This design was run with modified .lib files in place of the original ASAP7 PDK's. Gate delays, capacitances and power were changed (see the excerpt below), so these are not the results of the original ASAP7. The PDK's .lef, .gds and wire RC files are unchanged.

[config.mk]
export PLATFORM = asap7
export DESIGN_NAME = alu_cmd_sequencer
export DESIGN_NICKNAME = d
export VERILOG_FILES = /design/src/rtl/alu_cmd_sequencer.sv
export SDC_FILE = /design/constraint.sdc
export NUM_CORES = 1
export LEC_CHECK = 0
export BC_NLDM_LIB_FILES = /design/modified/asap7sc7p5t_AO_RVT_FF_nldm_211120.lib /design/modified/asap7sc7p5t_INVBUF_RVT_FF_nldm_220122.lib /design/modified/asap7sc7p5t_OA_RVT_FF_nldm_211120.lib /design/modified/asap7sc7p5t_SIMPLE_RVT_FF_nldm_211120.lib /design/modified/asap7sc7p5t_SEQ_RVT_FF_nldm_220123.lib
export BUFFER_PORTS_ARGS = -buffer_cell BUFx2_ASAP7_75t_R
export CORE_ASPECT_RATIO = 1.2
export CORE_MARGIN = 1
export CORE_UTILIZATION = 45
export CORNER = BC
export CTS_BUF_LIST = BUFx8_ASAP7_75t_R
export CTS_CLUSTER_SIZE = 16
export DETAILED_ROUTE_END_ITERATION = 10
export PLACE_DENSITY_LB_ADDON = 0.12
export SLEW_MARGIN = 20
export SYNTH_ARGS = -nofsm -noshare
export SYNTH_HDL_FRONTEND = slang
export SYNTH_SLANG_ARGS = --single-unit
[constraint.sdc]
# times in ps, capacitances in fF
create_clock -name clk -period 450 [get_ports clk]
set_clock_uncertainty 15 [all_clocks]
set_input_delay 22.5 -clock clk [delete_from_list [all_inputs] [get_ports clk]]
set_output_delay 22.5 -clock clk [all_outputs]
set_load 2 [all_outputs]
[src/rtl/alu_cmd_sequencer.sv]
// Command FIFO feeding an external ALU one command at a time, then holding
// each ALU result on a valid/ready output until downstream accepts it.
module alu_cmd_sequencer #(
    parameter int FIFO_DEPTH = 4,
    parameter int ALU_LAT    = 1
) (
    input  logic                          clk,
    input  logic                          reset,
    input  logic                          cmd_valid,
    output logic                          cmd_ready,
    input  logic        [1:0]             cmd_opcode,
    input  logic signed [3:0]             cmd_a,
    input  logic signed [3:0]             cmd_b,
    output logic        [1:0]             alu_opcode,
    output logic signed [3:0]             alu_a,
    output logic signed [3:0]             alu_b,
    input  logic signed [4:0]             alu_c,
    output logic                          res_valid,
    input  logic                          res_ready,
    output logic signed [4:0]             res_data,
    output logic        [1:0]             res_opcode,
    output logic [$clog2(FIFO_DEPTH):0]   fifo_count,
    output logic                          busy
);

    localparam int AW = $clog2(FIFO_DEPTH);
    localparam int CW = AW + 1;
    localparam int LW = $clog2(ALU_LAT + 1);

    typedef enum logic [1:0] {
        IDLE = 2'd0,
        WAIT = 2'd1,
        HOLD = 2'd2
    } state_t;

    state_t state, next_state;

    logic [9:0]          mem [FIFO_DEPTH];
    logic [AW-1:0]       wr_ptr, rd_ptr;
    logic [LW-1:0]       lat_cnt;
    logic [9:0]          head;
    logic [1:0]          head_op;
    logic signed [3:0]   head_a, head_b;
    logic                push, pop, capture, res_done;

    // Ready comes from the cycle-start count only, so a same-cycle pop never frees a slot.
    assign cmd_ready = !reset && (fifo_count < CW'(FIFO_DEPTH));
    assign push      = cmd_valid && cmd_ready;
    assign busy      = (state != IDLE) || (fifo_count != '0);

    assign head    = mem[rd_ptr];
    assign head_op = head[9:8];
    assign head_a  = head[7:4];
    assign head_b  = head[3:0];

    // Storage has no reset; occupancy and pointers define what is valid.
    always_ff @(posedge clk) begin
        if (push) begin
            mem[wr_ptr] <= {cmd_opcode, cmd_a, cmd_b};
        end
    end

    always_comb begin
        next_state = state;
        pop        = 1'b0;
        capture    = 1'b0;
        res_done   = 1'b0;
        case (state)
            IDLE: begin
                if (fifo_count != '0) begin
                    pop        = 1'b1;
                    next_state = WAIT;
                end
            end
            WAIT: begin
                if (lat_cnt == LW'(1)) begin
                    capture    = 1'b1;
                    next_state = HOLD;
                end
            end
            HOLD: begin
                if (res_ready) begin
                    res_done   = 1'b1;
                    next_state = IDLE;
                end
            end
            default: next_state = IDLE;
        endcase
    end

    always_ff @(posedge clk) begin
        if (reset) begin
            state      <= IDLE;
            wr_ptr     <= '0;
            rd_ptr     <= '0;
            fifo_count <= '0;
            lat_cnt    <= '0;
            alu_opcode <= 2'b00;
            alu_a      <= '0;
            alu_b      <= '0;
            res_valid  <= 1'b0;
            res_data   <= '0;
            res_opcode <= 2'b00;
        end else begin
            state <= next_state;

            if (push) begin
                wr_ptr <= wr_ptr + AW'(1);
            end

            // Issue: operands stay on the ALU bus until the next pop.
            if (pop) begin
                rd_ptr     <= rd_ptr + AW'(1);
                alu_opcode <= head_op;
                alu_a      <= head_a;
                alu_b      <= head_b;
                lat_cnt    <= LW'(ALU_LAT);
            end else if (state == WAIT) begin
                lat_cnt <= lat_cnt - LW'(1);
            end

            case ({push, pop})
                2'b10:   fifo_count <= fifo_count + CW'(1);
                2'b01:   fifo_count <= fifo_count - CW'(1);
                default: fifo_count <= fifo_count;
            endcase

            if (capture) begin
                res_valid  <= 1'b1;
                res_data   <= alu_c;
                res_opcode <= alu_opcode;
            end else if (res_done) begin
                res_valid <= 1'b0;
            end
        end
    end

endmodule

[asap7_excerpts/config.mk]
# From asap7/config.mk (excerpt)
# A value set with ?= is a default, which the design's own settings replace.
export DONT_USE_CELLS          = *x1p*_ASAP7* *xp*_ASAP7*
export DONT_USE_CELLS          += SDF* ICG*
export PLACE_DENSITY ?= 0.60
export MIN_ROUTING_LAYER       ?= M2
export MIN_CLK_ROUTING_LAYER   ?= M4
export MAX_ROUTING_LAYER       ?= M7
[asap7_excerpts/tech.lef]
# From asap7/lef/asap7_tech_1x_201209.lef (excerpt)
LAYER M2
  TYPE ROUTING ;
  DIRECTION HORIZONTAL ;
  WIDTH 0.018 ;
  PITCH 0.045 0.036 ;
END M2
LAYER M3
  TYPE ROUTING ;
  DIRECTION VERTICAL ;
  PITCH 0.036 ;
  WIDTH 0.018 ;
END M3
LAYER M4
  TYPE ROUTING ;
  DIRECTION HORIZONTAL ;
  PITCH 0.048 ;
  WIDTH 0.024 ;
END M4
LAYER M5
  TYPE ROUTING ;
  DIRECTION VERTICAL ;
  PITCH 0.048 ;
  WIDTH 0.024 ;
END M5
LAYER M6
  TYPE ROUTING ;
  DIRECTION HORIZONTAL ;
  PITCH 0.064 ;
  WIDTH 0.032 ;
END M6
LAYER M7
  TYPE ROUTING ;
  DIRECTION VERTICAL ;
  PITCH 0.064 ;
  WIDTH 0.032 ;
  TYPE ROUTING ;
  DIRECTION VERTICAL ;
END M7
# From asap7/lef/asap7sc7p5t_28_R_1x_220121a.lef (excerpt)
SITE asap7sc7p5t
  CLASS CORE ;
  SIZE 0.054 BY 0.270 ;
END asap7sc7p5t
[asap7_excerpts/setRC.tcl]
# From asap7/setRC.tcl (excerpt)
# kohm/um and fF/um, for estimates until the routed wires are extracted.
set_layer_rc -layer M2 -resistance 4.62311E-02 -capacitance 1.84542E-01
set_layer_rc -layer M3 -resistance 3.63251E-02 -capacitance 1.53955E-01
set_layer_rc -layer M4 -resistance 2.03083E-02 -capacitance 1.89434E-01
set_layer_rc -layer M5 -resistance 1.93005E-02 -capacitance 1.71593E-01
set_layer_rc -layer M6 -resistance 1.18619E-02 -capacitance 1.76146E-01
set_layer_rc -layer M7 -resistance 1.25311E-02 -capacitance 1.47030E-01
set_wire_rc -signal -resistance 3.23151E-02 -capacitance 1.73323E-01
set_wire_rc -clock -resistance 5.13971E-02 -capacitance 1.44549E-01
[asap7_excerpts/modified/cells.lib]
/* Modified .lib (not the original ASAP7 values) */
/* Excerpt of the modified library that the flow read. It holds, for a selection of cell families,
   the type with the most instances after synthesis of run 1. It also covers part of the worst setup
   path after synthesis of run 1. Some of that path's arcs have their delay table, with only the
   index points near the path's slews and loads. Of an arc's conditions, only those that set its
   delay on the path are kept. The other tables are samples, cut to their first index points. All
   files have the units and conditions of the first. Other cells, attributes and tables are omitted.
   */
/* /design/modified/asap7sc7p5t_AO_RVT_FF_nldm_211120.lib (modified) */
library (asap7sc7p5t_AO_RVT_FF_nldm_211120) {
  delay_model : table_lookup;
  capacitive_load_unit (1,ff);
  leakage_power_unit : "1pW";
  time_unit : "1ps";
  voltage_unit : "1V";
  nom_voltage : 0.77;
  lu_table_template (delay_template_7x7_x1) {
    variable_1 : input_net_transition;
    variable_2 : total_output_net_capacitance;
  }
  cell (AO21x1_ASAP7_75t_R) {
    area : 0.08748;
    leakage_power () {
      value : 54.9501;
    }
    pin (Y) {
      direction : output;
      function : "(A1 * A2) + (B)";
      timing () {
        related_pin : "A1";
        timing_sense : positive_unate;
        timing_type : combinational;
        cell_rise (delay_template_7x7_x1) {
          index_1 ("5, 10, 20");
          index_2 ("0.72, 1.44");
          values ( \
            "14.0283, 16.6162", \
            "15.0271, 17.6193", \
            "16.6809, 19.3205" \
          );
        }
      }
    }
    pin (A1) {
      direction : input;
      capacitance : 0.620008;
    }
    pin (A2) {
      direction : input;
      capacitance : 0.634173;
    }
    pin (B) {
      direction : input;
      capacitance : 0.634463;
    }
  }
}
/* /design/modified/asap7sc7p5t_INVBUF_RVT_FF_nldm_220122.lib (modified) */
library (asap7sc7p5t_INVBUF_RVT_FF_nldm_211120) {
  lu_table_template (delay_template_7x7_x1) {
    variable_1 : input_net_transition;
    variable_2 : total_output_net_capacitance;
  }
  cell (BUFx2_ASAP7_75t_R) {
    area : 0.0729;
    leakage_power () {
      value : 80.0203;
    }
    pin (Y) {
      direction : output;
      function : "A";
    }
    pin (A) {
      direction : input;
      capacitance : 0.519338;
    }
  }
  cell (BUFx6f_ASAP7_75t_R) {
    area : 0.1458;
    pin (Y) {
      direction : output;
      function : "A";
      timing () {
        related_pin : "A";
        timing_sense : positive_unate;
        timing_type : combinational;
        cell_rise (delay_template_7x7_x1) {
          index_1 ("20, 40, 80");
          index_2 ("5.76, 11.52");
          values ( \
            "25.6702, 30.0863", \
            "30.987, 35.5138", \
            "37.946, 42.624" \
          );
        }
      }
    }
    pin (A) {
      direction : input;
      capacitance : 1.19984;
    }
  }
  cell (INVx1_ASAP7_75t_R) {
    area : 0.04374;
    leakage_power () {
      value : 28.0499;
    }
    pin (Y) {
      direction : output;
      function : "!A";
    }
    pin (A) {
      direction : input;
      capacitance : 0.916179;
    }
  }
  cell (INVx2_ASAP7_75t_R) {
    area : 0.05832;
    pin (Y) {
      direction : output;
      function : "!A";
      timing () {
        related_pin : "A";
        timing_sense : negative_unate;
        timing_type : combinational;
        cell_fall (delay_template_7x7_x1) {
          index_1 ("10, 20");
          index_2 ("1.44, 2.88, 5.76");
          values ( \
            "6.42723, 8.8553, 12.8301", \
            "8.08202, 11.3225, 16.2736" \
          );
        }
      }
    }
    pin (A) {
      direction : input;
      capacitance : 1.7694;
    }
  }
}
/* /design/modified/asap7sc7p5t_OA_RVT_FF_nldm_211120.lib (modified) */
library (asap7sc7p5t_OA_RVT_FF_nldm_211120) {
  lu_table_template (delay_template_7x7_x1) {
    variable_1 : input_net_transition;
    variable_2 : total_output_net_capacitance;
  }
  power_lut_template (power_template_7x7_x1) {
    variable_1 : input_transition_time;
    variable_2 : total_output_net_capacitance;
  }
  cell (OA21x2_ASAP7_75t_R) {
    area : 0.10206;
    leakage_power () {
      value : 86.4269;
    }
    pin (Y) {
      direction : output;
      function : "(A1 * B) + (A2 * B)";
      timing () {
        related_pin : "B";
        timing_sense : positive_unate;
        timing_type : combinational;
        when : "(A1 * !A2)";
        cell_rise (delay_template_7x7_x1) {
          index_1 ("10, 20");
          index_2 ("1.44, 2.88");
          values ( \
            "26.0508, 29.9258", \
            "28.776, 32.6455" \
          );
        }
      }
      internal_power () {
        related_pin : "B";
        when : "(!A1 * A2)";
        rise_power (power_template_7x7_x1) {
          index_1 ("5, 10, 20");
          index_2 ("1.44, 2.88");
          values ( \
            "0.329439, 0.344685", \
            "0.320487, 0.334721", \
            "0.313271, 0.323457" \
          );
        }
      }
    }
    pin (A1) {
      direction : input;
      capacitance : 0.599806;
    }
    pin (A2) {
      direction : input;
      capacitance : 0.629035;
    }
    pin (B) {
      direction : input;
      capacitance : 0.617231;
    }
  }
}
/* /design/modified/asap7sc7p5t_SIMPLE_RVT_FF_nldm_211120.lib (modified) */
library (asap7sc7p5t_SIMPLE_RVT_FF_nldm_250407) {
  lu_table_template (delay_template_7x7) {
    variable_1 : input_net_transition;
    variable_2 : total_output_net_capacitance;
  }
  power_lut_template (power_template_7x7) {
    variable_1 : input_transition_time;
    variable_2 : total_output_net_capacitance;
  }
  cell (AND2x2_ASAP7_75t_R) {
    area : 0.08748;
    cell_leakage_power : 91.3895;
    leakage_power () {
      value : 91.3895;
    }
    pin (Y) {
      direction : output;
      function : "(A * B)";
      timing () {
        related_pin : "A";
        timing_sense : positive_unate;
        timing_type : combinational;
        cell_rise (delay_template_7x7) {
          index_1 ("5, 10, 20");
          index_2 ("1.44, 2.88");
          values ( \
            "19.2043, 22.4927", \
            "20.4862, 23.7714", \
            "22.7738, 26.0765" \
          );
        }
      }
    }
    pin (A) {
      direction : input;
      capacitance : 0.639046;
    }
    pin (B) {
      direction : input;
      capacitance : 0.652022;
    }
  }
  cell (NAND2x1_ASAP7_75t_R) {
    area : 0.08748;
    cell_leakage_power : 37.9719;
    leakage_power () {
      value : 37.9719;
    }
    pin (Y) {
      direction : output;
      function : "(!A) + (!B)";
      timing () {
        related_pin : "B";
        timing_sense : negative_unate;
        timing_type : combinational;
        cell_rise (delay_template_7x7) {
          index_1 ("20, 40");
          index_2 ("0.72, 1.44, 2.88");
          values ( \
            "12.3568, 15.7932, 21.2357", \
            "16.3955, 20.8977, 28.0426" \
          );
        }
      }
      internal_power () {
        related_pin : "B";
        rise_power (power_template_7x7) {
          index_1 ("5, 10, 20");
          index_2 ("0.72, 1.44");
          values ( \
            "0.31079, 0.339794", \
            "0.283459, 0.308623", \
            "0.273797, 0.288851" \
          );
        }
      }
    }
    pin (A) {
      direction : input;
      capacitance : 1.18688;
    }
    pin (B) {
      direction : input;
      capacitance : 1.1886;
    }
  }
  cell (NOR2x1_ASAP7_75t_R) {
    area : 0.08748;
    cell_leakage_power : 31.1936;
    leakage_power () {
      value : 31.1936;
    }
    pin (Y) {
      direction : output;
      function : "(!A * !B)";
      timing () {
        related_pin : "A";
        timing_sense : negative_unate;
        timing_type : combinational;
        cell_rise (delay_template_7x7) {
          index_1 ("5, 10");
          index_2 ("0.72, 1.44");
          values ( \
            "9.95342, 12.7246", \
            "11.7413, 14.6009" \
          );
        }
      }
    }
    pin (A) {
      direction : input;
      capacitance : 1.00228;
    }
    pin (B) {
      direction : input;
      capacitance : 1.01585;
    }
  }
  cell (OR3x1_ASAP7_75t_R) {
    area : 0.08748;
    cell_leakage_power : 37.1314;
    leakage_power () {
      value : 37.1314;
    }
    pin (Y) {
      direction : output;
      function : "(A) + (B) + (C)";
    }
    pin (A) {
      direction : input;
      capacitance : 0.719065;
    }
    pin (B) {
      direction : input;
      capacitance : 0.674506;
    }
    pin (C) {
      direction : input;
      capacitance : 0.710895;
    }
  }
  cell (OR5x1_ASAP7_75t_R) {
    area : 0.11664;
    pin (Y) {
      direction : output;
      function : "(A) + (B) + (C) + (D) + (E)";
      timing () {
        related_pin : "B";
        timing_sense : positive_unate;
        timing_type : combinational;
        cell_fall (delay_template_7x7) {
          index_1 ("10, 20");
          index_2 ("1.44, 2.88, 5.76");
          values ( \
            "62.539, 72.6924, 89.423", \
            "66.6226, 76.748, 93.5139" \
          );
        }
      }
    }
    pin (A) {
      direction : input;
      capacitance : 0.624074;
    }
    pin (B) {
      direction : input;
      capacitance : 0.574726;
    }
    pin (C) {
      direction : input;
      capacitance : 0.572521;
    }
    pin (D) {
      direction : input;
      capacitance : 0.572968;
    }
    pin (E) {
      direction : input;
      capacitance : 0.617814;
    }
  }
  cell (XNOR2x2_ASAP7_75t_R) {
    area : 0.16038;
    cell_leakage_power : 162.083;
    leakage_power () {
      value : 162.083;
    }
    pin (Y) {
      direction : output;
      function : "(A * B) + (!A * !B)";
      timing () {
        related_pin : "A";
        timing_sense : non_unate;
        timing_type : combinational;
        cell_rise (delay_template_7x7) {
          index_1 ("5, 10, 20");
          index_2 ("1.44, 2.88");
          values ( \
            "21.3574, 23.6928", \
            "22.5474, 24.8884", \
            "24.6303, 26.9683" \
          );
        }
      }
    }
    pin (A) {
      direction : input;
      capacitance : 1.02813;
    }
    pin (B) {
      direction : input;
      capacitance : 0.963623;
    }
  }
}
/* /design/modified/asap7sc7p5t_SEQ_RVT_FF_nldm_220123.lib (modified) */
library (asap7sc7p5t_SEQ_RVT_FF_nldm_220123) {
  lu_table_template (delay_template_7x7) {
    variable_1 : input_net_transition;
    variable_2 : total_output_net_capacitance;
  }
  power_lut_template (passive_power_template_7x1) {
    variable_1 : input_transition_time;
  }
  cell (DFFHQNx1_ASAP7_75t_R) {
    area : 0.2916;
    leakage_power () {
      value : 150.698;
    }
    pin (QN) {
      direction : output;
      function : "IQN";
      timing () {
        related_pin : "CLK";
        timing_sense : non_unate;
        timing_type : rising_edge;
        cell_rise (delay_template_7x7) {
          index_1 ("5, 10, 20");
          index_2 ("0.72, 1.44, 2.88");
          values ( \
            "48.2695, 53.0333, 60.822", \
            "50.5188, 55.2256, 63.0232", \
            "54.1851, 58.9517, 66.7391" \
          );
        }
      }
    }
    pin (CLK) {
      direction : input;
      capacitance : 0.464589;
      internal_power () {
        when : "(!D * !QN)";
        fall_power (passive_power_template_7x1) {
          index_1 ("5, 10");
          values ( \
            "0.627747, 0.62268" \
          );
        }
      }
    }
    pin (D) {
      direction : input;
      capacitance : 0.553001;
    }
    ff (IQN,IQNN) {
      clocked_on : "CLK";
      next_state : "!D";
    }
  }
}
The following results are with the modified .lib, not the original.
* Word-level counts from Yosys, hierarchy flattened
Memories as Yosys holds them, arrays and structs flattened. A register that Yosys moved wholly into a read port is not among the register bits.
Cells that the tools add are included.
** Word-level totals
- Register bits after elaboration :: 18
- Memory bits (writable) :: 40
- Output and inout bits :: 23
- Word-level logic and storage cells :: 50
- Memories :: 1
** Memories
- mem :: depth 4, bits a word 10, read ports 1, clocked after Yosys merged registers in 1, wr ports 1, line 38 : logic [9:0] mem [FIFO_DEPTH];
** Operators by class
- Add/subtract/negate cells :: 5
- Order comparisons :: 1
- Equal/unequal tests :: 7
- Multiplexer cells :: 17
- Reduce and logical (&&, ||, !) cells :: 11
** Operators by type and width (count)
- $mux 1 :: 12
- $reduce_bool 2->1 :: 4
- $mux 2 :: 3
- $ne 2x2->1 const B :: 3
- $pmux 2 s3 :: 1
- $pmux 3 s2 :: 1
- $add 2x1->2 const B :: 2
- $eq 2x1->1 const B :: 2
- $eq 2x2->1 const B :: 2
- $add 3x1->3 const B :: 1
- $lt 3x3->1 const B :: 1
- $reduce_and 3->1 :: 1
- $reduce_bool 3->1 :: 1
- $sub 3x1->3 const B :: 1
- $logic_and 1x1->1 :: 2
- $logic_not 2->1 :: 1
- $logic_not 1->1 :: 1
- $logic_or 1x1->1 :: 1
- $sub 1x1->1 const B :: 1

* Longest topological paths before layout
Gate-level depths: netlist of run 1.
- Depth in word-level cells :: 5
- Mapped depth :: 7
- Gate-level depth less buffers :: 4

* Worst setup path before layout of run 1
Ideal clock, no wire load.
- Path type :: reg-to-reg
- Start point :: register fifo_count[2]
- End point :: memory mem[3][0]
- Arrival :: 243.4 ps
- Required time :: 413.0 ps
- Setup slack :: 169.5 ps
- Cell stages (with the launch flop) :: 7
- Path buffers :: 2
- Period minus slack after synthesis :: 280.5 ps
- Cell sequence :: DFFHQNx1 > BUFx6f > INVx2 > OR5x1 > BUFx6f > NAND2x1 > OA21x2
** On the way
- Word-level cells in the longest chain between the ends :: 5
** RTL lines
- start: declaration :: line 22 : output logic [$clog2(FIFO_DEPTH):0] fifo_count,
- start signal: assignment :: line 123 : 2'b10: fifo_count <= fifo_count + CW'(1);
- start signal: assignment :: line 124 : 2'b01: fifo_count <= fifo_count - CW'(1);
- start signal: assignment :: line 125 : default: fifo_count <= fifo_count;
- $lt 3x3->1 :: line 47 : assign cmd_ready = !reset && (fifo_count < CW'(FIFO_DEPTH));
- $logic_and 1x1->1 :: line 47
- $logic_and 1x1->1 :: line 48 : assign push = cmd_valid && cmd_ready;
- $mux 1 :: line 58 : if (push) begin
- $mux 1 (not written as such) :: line 59 : mem[wr_ptr] <= {cmd_opcode, cmd_a, cmd_b};
- end: declaration :: line 38
No other way between the ends.

* Worst setup path after layout of run 1
- Start point :: register state[1]
- End point :: register res_data[3]
** On the way
- Word-level cells in the longest chain between the ends :: 2
** RTL lines
- start: declaration :: line 36 : state_t state, next_state;
- start signal: assignment :: line 105 : state <= next_state;
- $eq 2x1->1 :: line 68 : case (state)
- $mux 1 :: line 68
- end signal: assignment :: line 130 : res_data <= alu_c;
- end: declaration :: line 20 : output logic signed [4:0] res_data,
No other way between the ends.
A chain may end at the register's enable or synchronous reset.

* Use of the excerpt's cells after synthesis of run 1
** Instances and area
- NAND2x1 :: count 70, area of all instances 6.124 um^2
- DFFHQNx1 :: count 68, area of all instances 19.829 um^2
- INVx1 :: count 47, area of all instances 2.056 um^2
- OA21x2 :: count 45, area of all instances 4.593 um^2
- OR3x1 :: count 13, area of all instances 1.137 um^2
- BUFx2 :: count 13, area of all instances 0.948 um^2
- AND2x2 :: count 8, area of all instances 0.700 um^2
- AO21x1 :: count 6, area of all instances 0.525 um^2
- XNOR2x2 :: count 4, area of all instances 0.642 um^2
- BUFx6f :: count 4, area of all instances 0.583 um^2
- NOR2x1 :: count 3, area of all instances 0.262 um^2
- OR5x1 :: count 2, area of all instances 0.233 um^2
- INVx2 :: count 2, area of all instances 0.117 um^2
- types not in the excerpt (11) :: count 62, area of all instances 6.823 um^2
- all cells :: count 347, area of all instances 44.571 um^2

* Slew, load and delay along the worst setup path after synthesis of run 1
Ideal clock, no wire load.
** Launch
- Path type :: reg-to-reg
- Clock arrival at the launching flip-flop :: 0.0 ps
** Arcs
- DFFHQNx1 :: pins CLK->QN, transitions rise->rise, slew at the input 0.0 ps, output load 1.20 fF, cell delay 49.2 ps
- BUFx6f :: pins A->Y, transitions rise->rise, slew at the input 22.6 ps, output load 5.89 fF, cell delay 26.5 ps
- INVx2 :: pins A->Y, transitions rise->fall, slew at the input 14.6 ps, output load 5.12 fF, cell delay 13.4 ps
- OR5x1 :: pins B->Y, transitions fall->fall, slew at the input 17.7 ps, output load 3.01 fF, cell delay 76.6 ps
- BUFx6f :: pins A->Y, transitions fall->fall, slew at the input 46.5 ps, output load 11.33 fF, cell delay 39.8 ps
- NAND2x1 :: pins B->Y, transitions fall->rise, slew at the input 21.5 ps, output load 0.62 fF, cell delay 12.2 ps
- OA21x2 :: pins B->Y, transitions rise->rise, slew at the input 17.5 ps, output load 0.55 fF, cell delay 25.7 ps
** End of the path
- Arrival :: 243.4 ps
- Required time :: 413.0 ps
- Setup slack :: 169.5 ps

The following results are with the modified .lib, not the original.
==> impl_metrics.yaml, run 1 <==
placement:
  pre_cts_ws_ps: 114
  hpwl_um: 487
  routabilityCongestion: 0.503
  io_buffers: 41
yosys:
  synth_seq_area_share_pct: 44.5
  syn_avg_cell_area_sq_um: 0.128
  yosys.area.top_type: "DFFHQNx1"
  synth_flop_cell: "DFFHQNx1"
  ys_async_sr_fraction_pct: 0
  yosys_warnings: 1
  yosys_register_bits: 68
  mappedNetlistArea_sq_um: 44.6
  synth_top_area_share_pct: 44.5
  synth_nets: 366
  syn_inst: 347
  ys_top_cells_by_area: "DFFHQNx1 (44%), NAND2x1 (14%), OA21x2 (10%), OA211x2 (9.7%), INVx1 (4.6%)"
  yosysUniqueCellTypes: 24
clock_tree:
  tritoncts: "done"
  hold_buffers: 35
  clock_sinks: 68
  path_clk_slew_ps: 16
  htreeDepth: 3
  ctsResizeCount: 0
  cts_setup_buffers: 0
  numCtsBuffers: 9
  clockBufferDepth: 2
  clkLatencyLatePin_ps: 61
  cts-root-buf: "BUFx8"
floorplan:
  chipWidth_um: 11.1
  core.rowCount: 40
  start_util_pct: 45.8
  die_h_um: 12.9
  dieArea_sq_um: 143
  fp.coreArea_sq_um: 97.4
  pin_count: 42
critical_path:
  worstPathMaxFanout: 16
  cp.required_ps: 479
  worstPathArrival_ps: 358
  cpPeakStageDelay_ps: 119
  start_kind: "register"
  crit_type: "register to register"
  slowest_stage: "OR3x1"
  worstPathCellList: "INVx2 -> OR3x1 -> NAND2x1 -> OA211x2"
  cp-end-kind: "register"
sta:
  rsz0062_at_grt: "no"
  final-hold-violation-count: 0
  worst_slew_pin_slew_ps: 195
  period_share_pct: 73.3
  setup_viol: 0
  relSlewSlack_pct: 39.1
  worst_slack_ps: 120
  setup_tns_ps: 0
  final.min_clock_period_ps: 330
  slew_violations: 0
  fmax_mhz: 3030
finish:
  fillers: 533
  syn2layout_area_growth_pct: 18.4
  nets: 433
  n_antenna_cell: 0
  drive_gt1_share_pct: 46.4
route:
  routed_via_density: 5.99
  wl_per_cell_um: 1.46
  drt-total-wl_um: 728
  routed-via-count: 2985
  drc: 0
  drt_pass1_iterations: 4
  drt_iter0_drc: 54
  final_antenna_net_count: 0
global_route:
  grt_max_degree: 32
  grt_pass1_wl_mm: 1.26
  grt_usage_pct: 6.76
  overflow: 0
  grt_pass1_vias: 2852
pwr:
  p_leak_nw: 27.2
  p_per_area_nw_per_um2: 17500
  vdd_drop_max_uv: 3940
min_path:
  worstHoldPathType: "input pin to register"
flow_run:
  cap_violations: 0
run_status:
  status: "completed"
-- worst paths after layout --
check / slack (ps) / depth (start not counted) / end / from
max reg2reg: 120 / 4 / res_data[3] / state[1]
min: 7 / 5 / res_valid / res_ready
max: 120 / 4 / res_data[3] / state[1]
min reg2reg: 53 / 2 / mem[2][2] / mem[2][2]
-- synthesized netlist by cell type, types with 3 or more instances --
master	instances
AND2x2	8
AND3x1	6
AO21x1	6
BUFx2	13
BUFx3	8
BUFx6f	4
DFFHQNx1	68
INVx1	47
NAND2x1	70
NOR2x1	3
OA211x2	37
OA21x2	45
OR3x1	13
OR4x1	3
XNOR2x2	4
-- registers in the layout, indices dropped and copies added, names as in the netlist --
| name | count |
|---|---|
| alu_a | 4 |
| alu_b | 4 |
| alu_opcode | 2 |
| fifo_count | 3 |
| lat_cnt | 1 |
| mem | 40 |
| rd_ptr | 2 |
| res_data | 5 |
| res_opcode | 2 |
| res_valid | 1 |
| state | 2 |
| wr_ptr | 2 |
-- logic make-up (layout without fill, tap and decap cells) --
family                    after synthesis  after routing  synth area share [%]
AOI/OAI and AO/OA                      92             92                  22.3
DFF                                    68             68                  44.5
buffers and inverters                  75            146                  10.1
xor gates and xnor gates                4              4                  1.44
and+or+nand+nor                       108            108                  21.6
-- power by group --
part	leakage [nW]	switching, mW	internal, mW
logic	15.4	0.146	0.247
clock network	1.62	0.0760	0.106
registers	10.2	0.0537	0.293
total	27.2	0.276	0.646
-- layout by cell type, fill, tap and decap left out, types with 6 or more instances in the layout --
| master | netlist | final |
|---|---|---|
| DFFHQNx1 | 68 | 68 |
| OA211x2 | 37 | 37 |
| AND2x2 | 8 | 8 |
| OA21x2 | 45 | 45 |
| NAND2x1 | 70 | 70 |
| BUFx3 | 8 | 6 |
| INVx1 | 47 | 49 |
| AO21x1 | 6 | 6 |
| AND3x1 | 6 | 6 |
| BUFx2 | 13 | 76 |
| BUFx8 | 0 | 11 |
| OR3x1 | 13 | 13 |
-- metrics by stage --
stage | std cells | area [sq um] | power [mW] | utilization (%) | hold slack [ps]
after floorplan | 347 | 44.6 | 0.699 | - | 16.9
after global placement | 448 | 48.1 | 0.741 | 49.4 | 32.9
after detailed placement | 448 | 48.1 | 0.743 | 49.4 | 32.9
after CTS | 498 | 52.8 | 0.927 | 54.2 | 5.67
after global routing | 498 | 52.8 | 0.954 | 54.2 | 7.88
final | 498 | 52.8 | 0.921 | 54.2 | 7.14
-- final cells by class --
type	instances	area [sq um]	area share (%)
inverters	49	2.17	4.12
flip-flops and latches	68	19.8	37.6
clock buffers	11	1.92	3.65
multi-input cells	204	20.2	38.3
clock inverters	4	0.204	0.387
repair buffers	82	6.07	11.5
well taps	80	2.33	4.42
-- worst max-delay path, delay by kind of cell (launching register included) --
family | cells | cell delay (ps)
buffers and inverters | 1 | 20
DFF | 1 | 89
and+or+nand+nor | 2 | 149
AOI/OAI and AO/OA | 1 | 36
-- routing by layer --
layer / global-route usage, % / routed length (um)
M2: 15.9 / 335
M3: 12.4 / 328
M4: 2.28 / 39
M5: 2.78 / 25
M6: 0 / 0
M7: 0 / 0
Note: power is estimated with default switching activity, not from simulation.
==> run 2: changes to the inputs <==
ABC_AREA = 1   (was default)
clock period = 260 ps   (was 450 ps; I/O delays follow)
The following results are with the modified .lib, not the original.
==> impl_metrics.yaml, run 2 <==
route:
  wl_per_cell_um: 1.50
  routed_via_density: 5.72
  final_antenna_net_count: 0
  drc: 0
  drt_iter0_drc: 52
  drt-total-wl_um: 824
  routed-via-count: 3134
  drt_pass1_iterations: 3
placement:
  pre_cts_ws_ps: -2.91
  io_buffers: 41
  placed_cell_area_sq_um: 51.4
  hpwl_um: 528
  routabilityCongestion: 0.503
critical_path:
  cp.required_ps: 232
  worstPathArrival_ps: 238
  r2r_slack_ps: -4
  crit_type: "register to primary output"
  cp-end-kind: "primary output"
  worstPathMaxFanout: 2
  start_kind: "register"
yosys:
  synth_top_area_share_pct: 44.1
  mappedNetlistArea_sq_um: 44.9
  ys_top_cells_by_area: "DFFHQNx1 (44%), AO21x1 (12%), NOR2x1 (9.9%), OA21x2 (6.8%), AOI21x1 (4.9%)"
  yosys_register_bits: 68
  yosysUniqueCellTypes: 28
  synth_seq_area_share_pct: 44.1
  syn_avg_cell_area_sq_um: 0.129
  yosys_warnings: 1
  yosys.area.top_type: "DFFHQNx1"
  synth_flop_cell: "DFFHQNx1"
  syn_inst: 347
  yosys.cell_count.top_type: "DFFHQNx1"
  synth_nets: 366
  ys_async_sr_fraction_pct: 0
  netlist_top_cells_count: "DFFHQNx1 (68), AO21x1 (62), NOR2x1 (51), INVx1 (44), OA21x2 (30)"
pwr:
  power.internal_mw: 1.32
  vdd_drop_max_uv: 8700
  pwr-share-comb_pct: 50.5
  p_seq_share_pct: 34.4
  p_sw_share_pct: 33.2
  p_leak_nw: 31.9
  pwr-share-clk_pct: 15.1
  p_per_area_nw_per_um2: 33400
  p_sw_uw: 654
finish:
  nets: 484
  fin_area_sq_um: 59.0
  final_cell_mix: "BUFx2 (88), DFFHQNx1 (66), AO21x1 (62), INVx1 (44), OA21x2 (30)"
  final_common_cell: "BUFx2"
  regArea_sq_um: 19.9
  syn2layout_area_growth_pct: 31.4
  fillers: 555
  n_antenna_cell: 0
  fin_util_pct: 60.3
  drive_gt1_share_pct: 50.9
  largest_registers: "mem: 40 flops, res_data: 5 flops"
  multi_input_area_sq_um: 23.2
  largest_reg_flops: 40
  largest_register: "mem"
sta:
  relSlewSlack_pct: 75.7
  setup_viol: 10
  worst_slack_ps: -5.66
  slew_violations: 0
  final-hold-violation-count: 0
  fmax_mhz: 3760
  worst_slew_pin_slew_ps: 77.7
  rsz0062_at_grt: "yes"
  final.min_clock_period_ps: 266
  period_share_pct: 102
global_route:
  grt_pass1_vias: 2987
  grt_usage_pct: 7.05
  grt_pass1_wl_mm: 1.29
  grt_max_degree: 22
  overflow: 0
floorplan:
  start_util_pct: 45.9
  core.rowCount: 40
  fp.coreArea_sq_um: 98.0
  dieArea_sq_um: 144
  pin_count: 42
  chipWidth_um: 11.1
  die_h_um: 12.9
clock_tree:
  clock_sinks: 68
  tritoncts: "done"
  htreeDepth: 3
  clkLatencyLatePin_ps: 61
  path_clk_slew_ps: 15
  numCtsBuffers: 9
  cts-root-buf: "BUFx8"
  clockBufferDepth: 2
flow_run:
  cap_violations: 0
run_status:
  violations: "negative setup slack"
  status: "complete, but fails checks"
min_path:
  worstHoldPathType: "input pin to register"
## run 2: cell types whose count changed after synthesis, moves of 3 or more
cell	delta
NAND2x1	-65
AO21x1	+56
NOR2x1	+48
OA211x2	-37
AO21x2	+20
AOI21x1	+17
OA21x2	-15
OR3x1	-12
BUFx3	-7
AND3x1	-4
XNOR2x2	-4
AND2x2	+3
BUFx2	-3
INVx1	-3
## run 2: final timing paths
check	endpoint	from	cells after the start
max	busy	fifo_count[2]	4
min	alu_b[0]	reset	4
max reg2reg	wr_ptr[1]	fifo_count[2]	7
min reg2reg	alu_opcode[0]	alu_opcode[0]	2
## run 2: through the flow
| step | hold WS (ps) | TNS (ps) | std cells | total power [mW] |
|---|---|---|---|---|
| 4_1_cts | 10.5 | -7.16 | 537 | 1.94 |
| 5_1_grt | 12.6 | -140 | 548 | 2.04 |
| 3_5_place_dp | 24.2 | -5.75 | 470 | 1.61 |
| 2_1_floorplan | -0.572 | -931 | 347 | 1.46 |
| 6_report | 10.9 | -16.2 | 548 | 1.97 |
| 3_3_place_gp | 23.9 | 0 | 470 | 1.61 |
## run 2: cells by family (layout without fill, tap and decap cells)
group | count (synthesis) | after routing | share of synthesized area [%]
simple gates | 81 | 86 | 17.3
xor+xnor | 1 | 1 | 0.357
buf+inv | 64 | 180 | 9.12
compound gates | 133 | 133 | 29.1
flops | 68 | 68 | 44.1
## run 2: what timing repair did
item | CTS | global route
endpoints found under the setup margin | 1 | 23
hold endpoints to repair | 51 | 0
setup buffers | 5 | 6
pin swaps | 0 | 5
resized for setup | 5 | 10
hold buffers | 48 | 0
gates cloned | 0 | 5
## run 2: critical path: stages, from the launching register on
cell,delay [ps]
DFFHQNx2,70
INVx4,10
BUFx6f,21
OR4x1,50
BUFx3,26
## run 2: power groups by stage
stage / Sequential [mW] / Combinational, mW / Clock [mW]
final: 0.677 / 0.995 / 0.297
after global routing: 0.686 / 1.04 / 0.315
after CTS: 0.676 / 0.967 / 0.301
after detailed placement: 0.691 / 0.922 / 0
after global placement: 0.690 / 0.918 / 0
after floorplan: 0.687 / 0.774 / 0
## run 2: layout make-up
| type | instances | area share [%] |
|---|---|---|
| multi-input combinational | 220 | 39.3 |
| tap | 80 | 3.95 |
| inverter | 46 | 3.58 |
| clock inverter | 4 | 0.346 |
| timing repair buffer | 120 | 16.2 |
| clock buffer | 10 | 2.96 |
| sequential | 68 | 33.6 |
## run 2: layer usage
metal	share of wire, %	track usage, %	wire length, um
M2	41	15.1	340
M3	50	14.4	414
M4	5.5	2.24	45
M5	2.8	2.73	23
M6	0	0	0
M7	0	0	0
==> run 3: changes to the inputs <==
SKIP_CTS_REPAIR_TIMING = 1   (was default)
The following results are with the modified .lib, not the original.
==> impl_metrics.yaml, run 3 (synthesized netlist as in run 2, its figures left out) <==
sta:
  setup_viol: 4
  period_share_pct: 103
  final.min_clock_period_ps: 268
  slew_violations: 0
  final-hold-violation-count: 0
  fmax_mhz: 3740
  worst_slew_pin_slew_ps: 77.2
  rsz0062_at_grt: "yes"
  worst_slack_ps: -7.67
  relSlewSlack_pct: 75.9
critical_path:
  worstPathMaxFanout: 4
  crit_type: "register to primary output"
  cp-end-kind: "primary output"
  start_kind: "register"
  cp.required_ps: 232
  worstPathArrival_ps: 240
placement:
  routabilityCongestion: 0.503
  placed_cell_area_sq_um: 51.4
  hpwl_um: 528
  io_buffers: 41
floorplan:
  die_h_um: 12.9
  core.rowCount: 40
  dieArea_sq_um: 144
  pin_count: 42
  fp.coreArea_sq_um: 98.0
  chipWidth_um: 11.1
  start_util_pct: 45.9
clock_tree:
  clkLatencyLatePin_ps: 61
  tritoncts: "done"
  clock_sinks: 68
  htreeDepth: 3
  numCtsBuffers: 9
  cts-root-buf: "BUFx8"
  clockBufferDepth: 2
  path_clk_slew_ps: 15
pwr:
  p_per_area_nw_per_um2: 33500
  vdd_drop_max_uv: 8720
  p_sw_share_pct: 33.2
  power.internal_mw: 1.30
  p_seq_share_pct: 34.7
  finalPower_mw: 1.95
  p_leak_nw: 30.9
  p_sw_uw: 647
  pwr-share-clk_pct: 15.3
  pwr-share-comb_pct: 50.1
min_path:
  worstHoldPathType: "input pin to register"
run_status:
  status: "complete, but fails checks"
  violations: "negative setup slack"
finish:
  drive_gt1_share_pct: 49.7
  largest_register: "mem"
  final_common_cell: "BUFx2"
  syn2layout_area_growth_pct: 29.4
  largest_registers: "mem: 40 flops, res_data: 5 flops"
  fin_area_sq_um: 58.1
  largest_reg_flops: 40
  nets: 477
  final_cell_mix: "BUFx2 (88), DFFHQNx1 (67), AO21x1 (62), INVx1 (44), OA21x2 (30)"
  n_antenna_cell: 0
route:
  drt_pass1_iterations: 2
  wl_per_cell_um: 1.46
  routed-via-count: 3078
  drt_iter0_drc: 49
  drt-total-wl_um: 788
  routed_via_density: 5.69
  drc: 0
  final_antenna_net_count: 0
flow_run:
  cap_violations: 0
global_route:
  grt_max_degree: 22
  grt_pass1_vias: 2723
  grt_usage_pct: 6.62
  overflow: 0
  grt_pass1_wl_mm: 1.20
## run 3: changes by cell type in the layout (fill, tap and decap cells not counted)
cell	before	now
BUFx3	25	22
NOR2x2	26	25
DFFHQNx1	66	67
NOR2x1	27	28
AND2x4	5	2
BUFx6f	6	5
DFFHQNx2	2	1
## run 3: worst max-delay path: stages, from the launching register on
cell and delay [ps]:
DFFHQNx2 70, INVx4 10, BUFx6f 22, OR4x1 50, BUFx3 26
## run 3: worst paths after layout
kind | startpoint | end | slack (ps) | cells past startpoint
hold / removal | reset | alu_b[0] | 11 | 4
hold reg to reg | alu_opcode[0] | alu_opcode[0] | 47 | 2
setup / recovery | fifo_count[2] | busy | -8 | 4
setup reg to reg | fifo_count[2] | mem[1][7] | -1 | 7
## run 3: area by class of cell
| class | instances | area, sq um |
|---|---|---|
| well taps | 80 | 2.33 |
| clock buffers | 10 | 1.75 |
| multi-input cells | 217 | 22.7 |
| inverters | 46 | 2.11 |
| fillers | 556 | 39.8 |
| clock inverters | 4 | 0.204 |
| repair buffers | 116 | 9.19 |
| flip-flops and latches | 68 | 19.8 |
## run 3: power by group through the flow
stage / clock, mW / sequential [mW] / combinational [mW]
detailed placement: 0 / 0.691 / 0.922
CTS: 0.301 / 0.678 / 0.924
global route: 0.315 / 0.685 / 1.02
finish: 0.297 / 0.676 / 0.975
floorplan: 0 / 0.687 / 0.774
global placement: 0 / 0.690 / 0.918
## run 3: through the flow
| stage | util [%] | worst slack, ps | hold slack, ps | std cells | TNS, ps |
|---|---|---|---|---|---|
| 2_1_floorplan | - | -25.6 | -0.572 | 347 | -931 |
| 3_3_place_gp | 52.5 | 0.111 | 23.9 | 470 | 0 |
| 3_5_place_dp | 52.5 | -2.91 | 24.2 | 470 | -5.75 |
| 4_1_cts | 54.5 | -15.9 | -43.4 | 484 | -15.9 |
| 5_1_grt | 59.3 | -16.0 | 12.6 | 541 | -110 |
| 6_report | 59.3 | -7.67 | 11.0 | 541 | -9.96 |
## run 3: routing by layer
layer / up-vias / track usage [%] / part of all wire, % / wire length [um]
M1: 1345 / - / - / -
M2: 1615 / 14.6 / 42 / 334
M3: 88 / 12.8 / 49 / 388
M4: 30 / 2.24 / 5.2 / 41
M5: 0 / 2.79 / 3.0 / 24
M6: 0 / 0 / 0 / 0
M7: - / 0 / 0 / 0
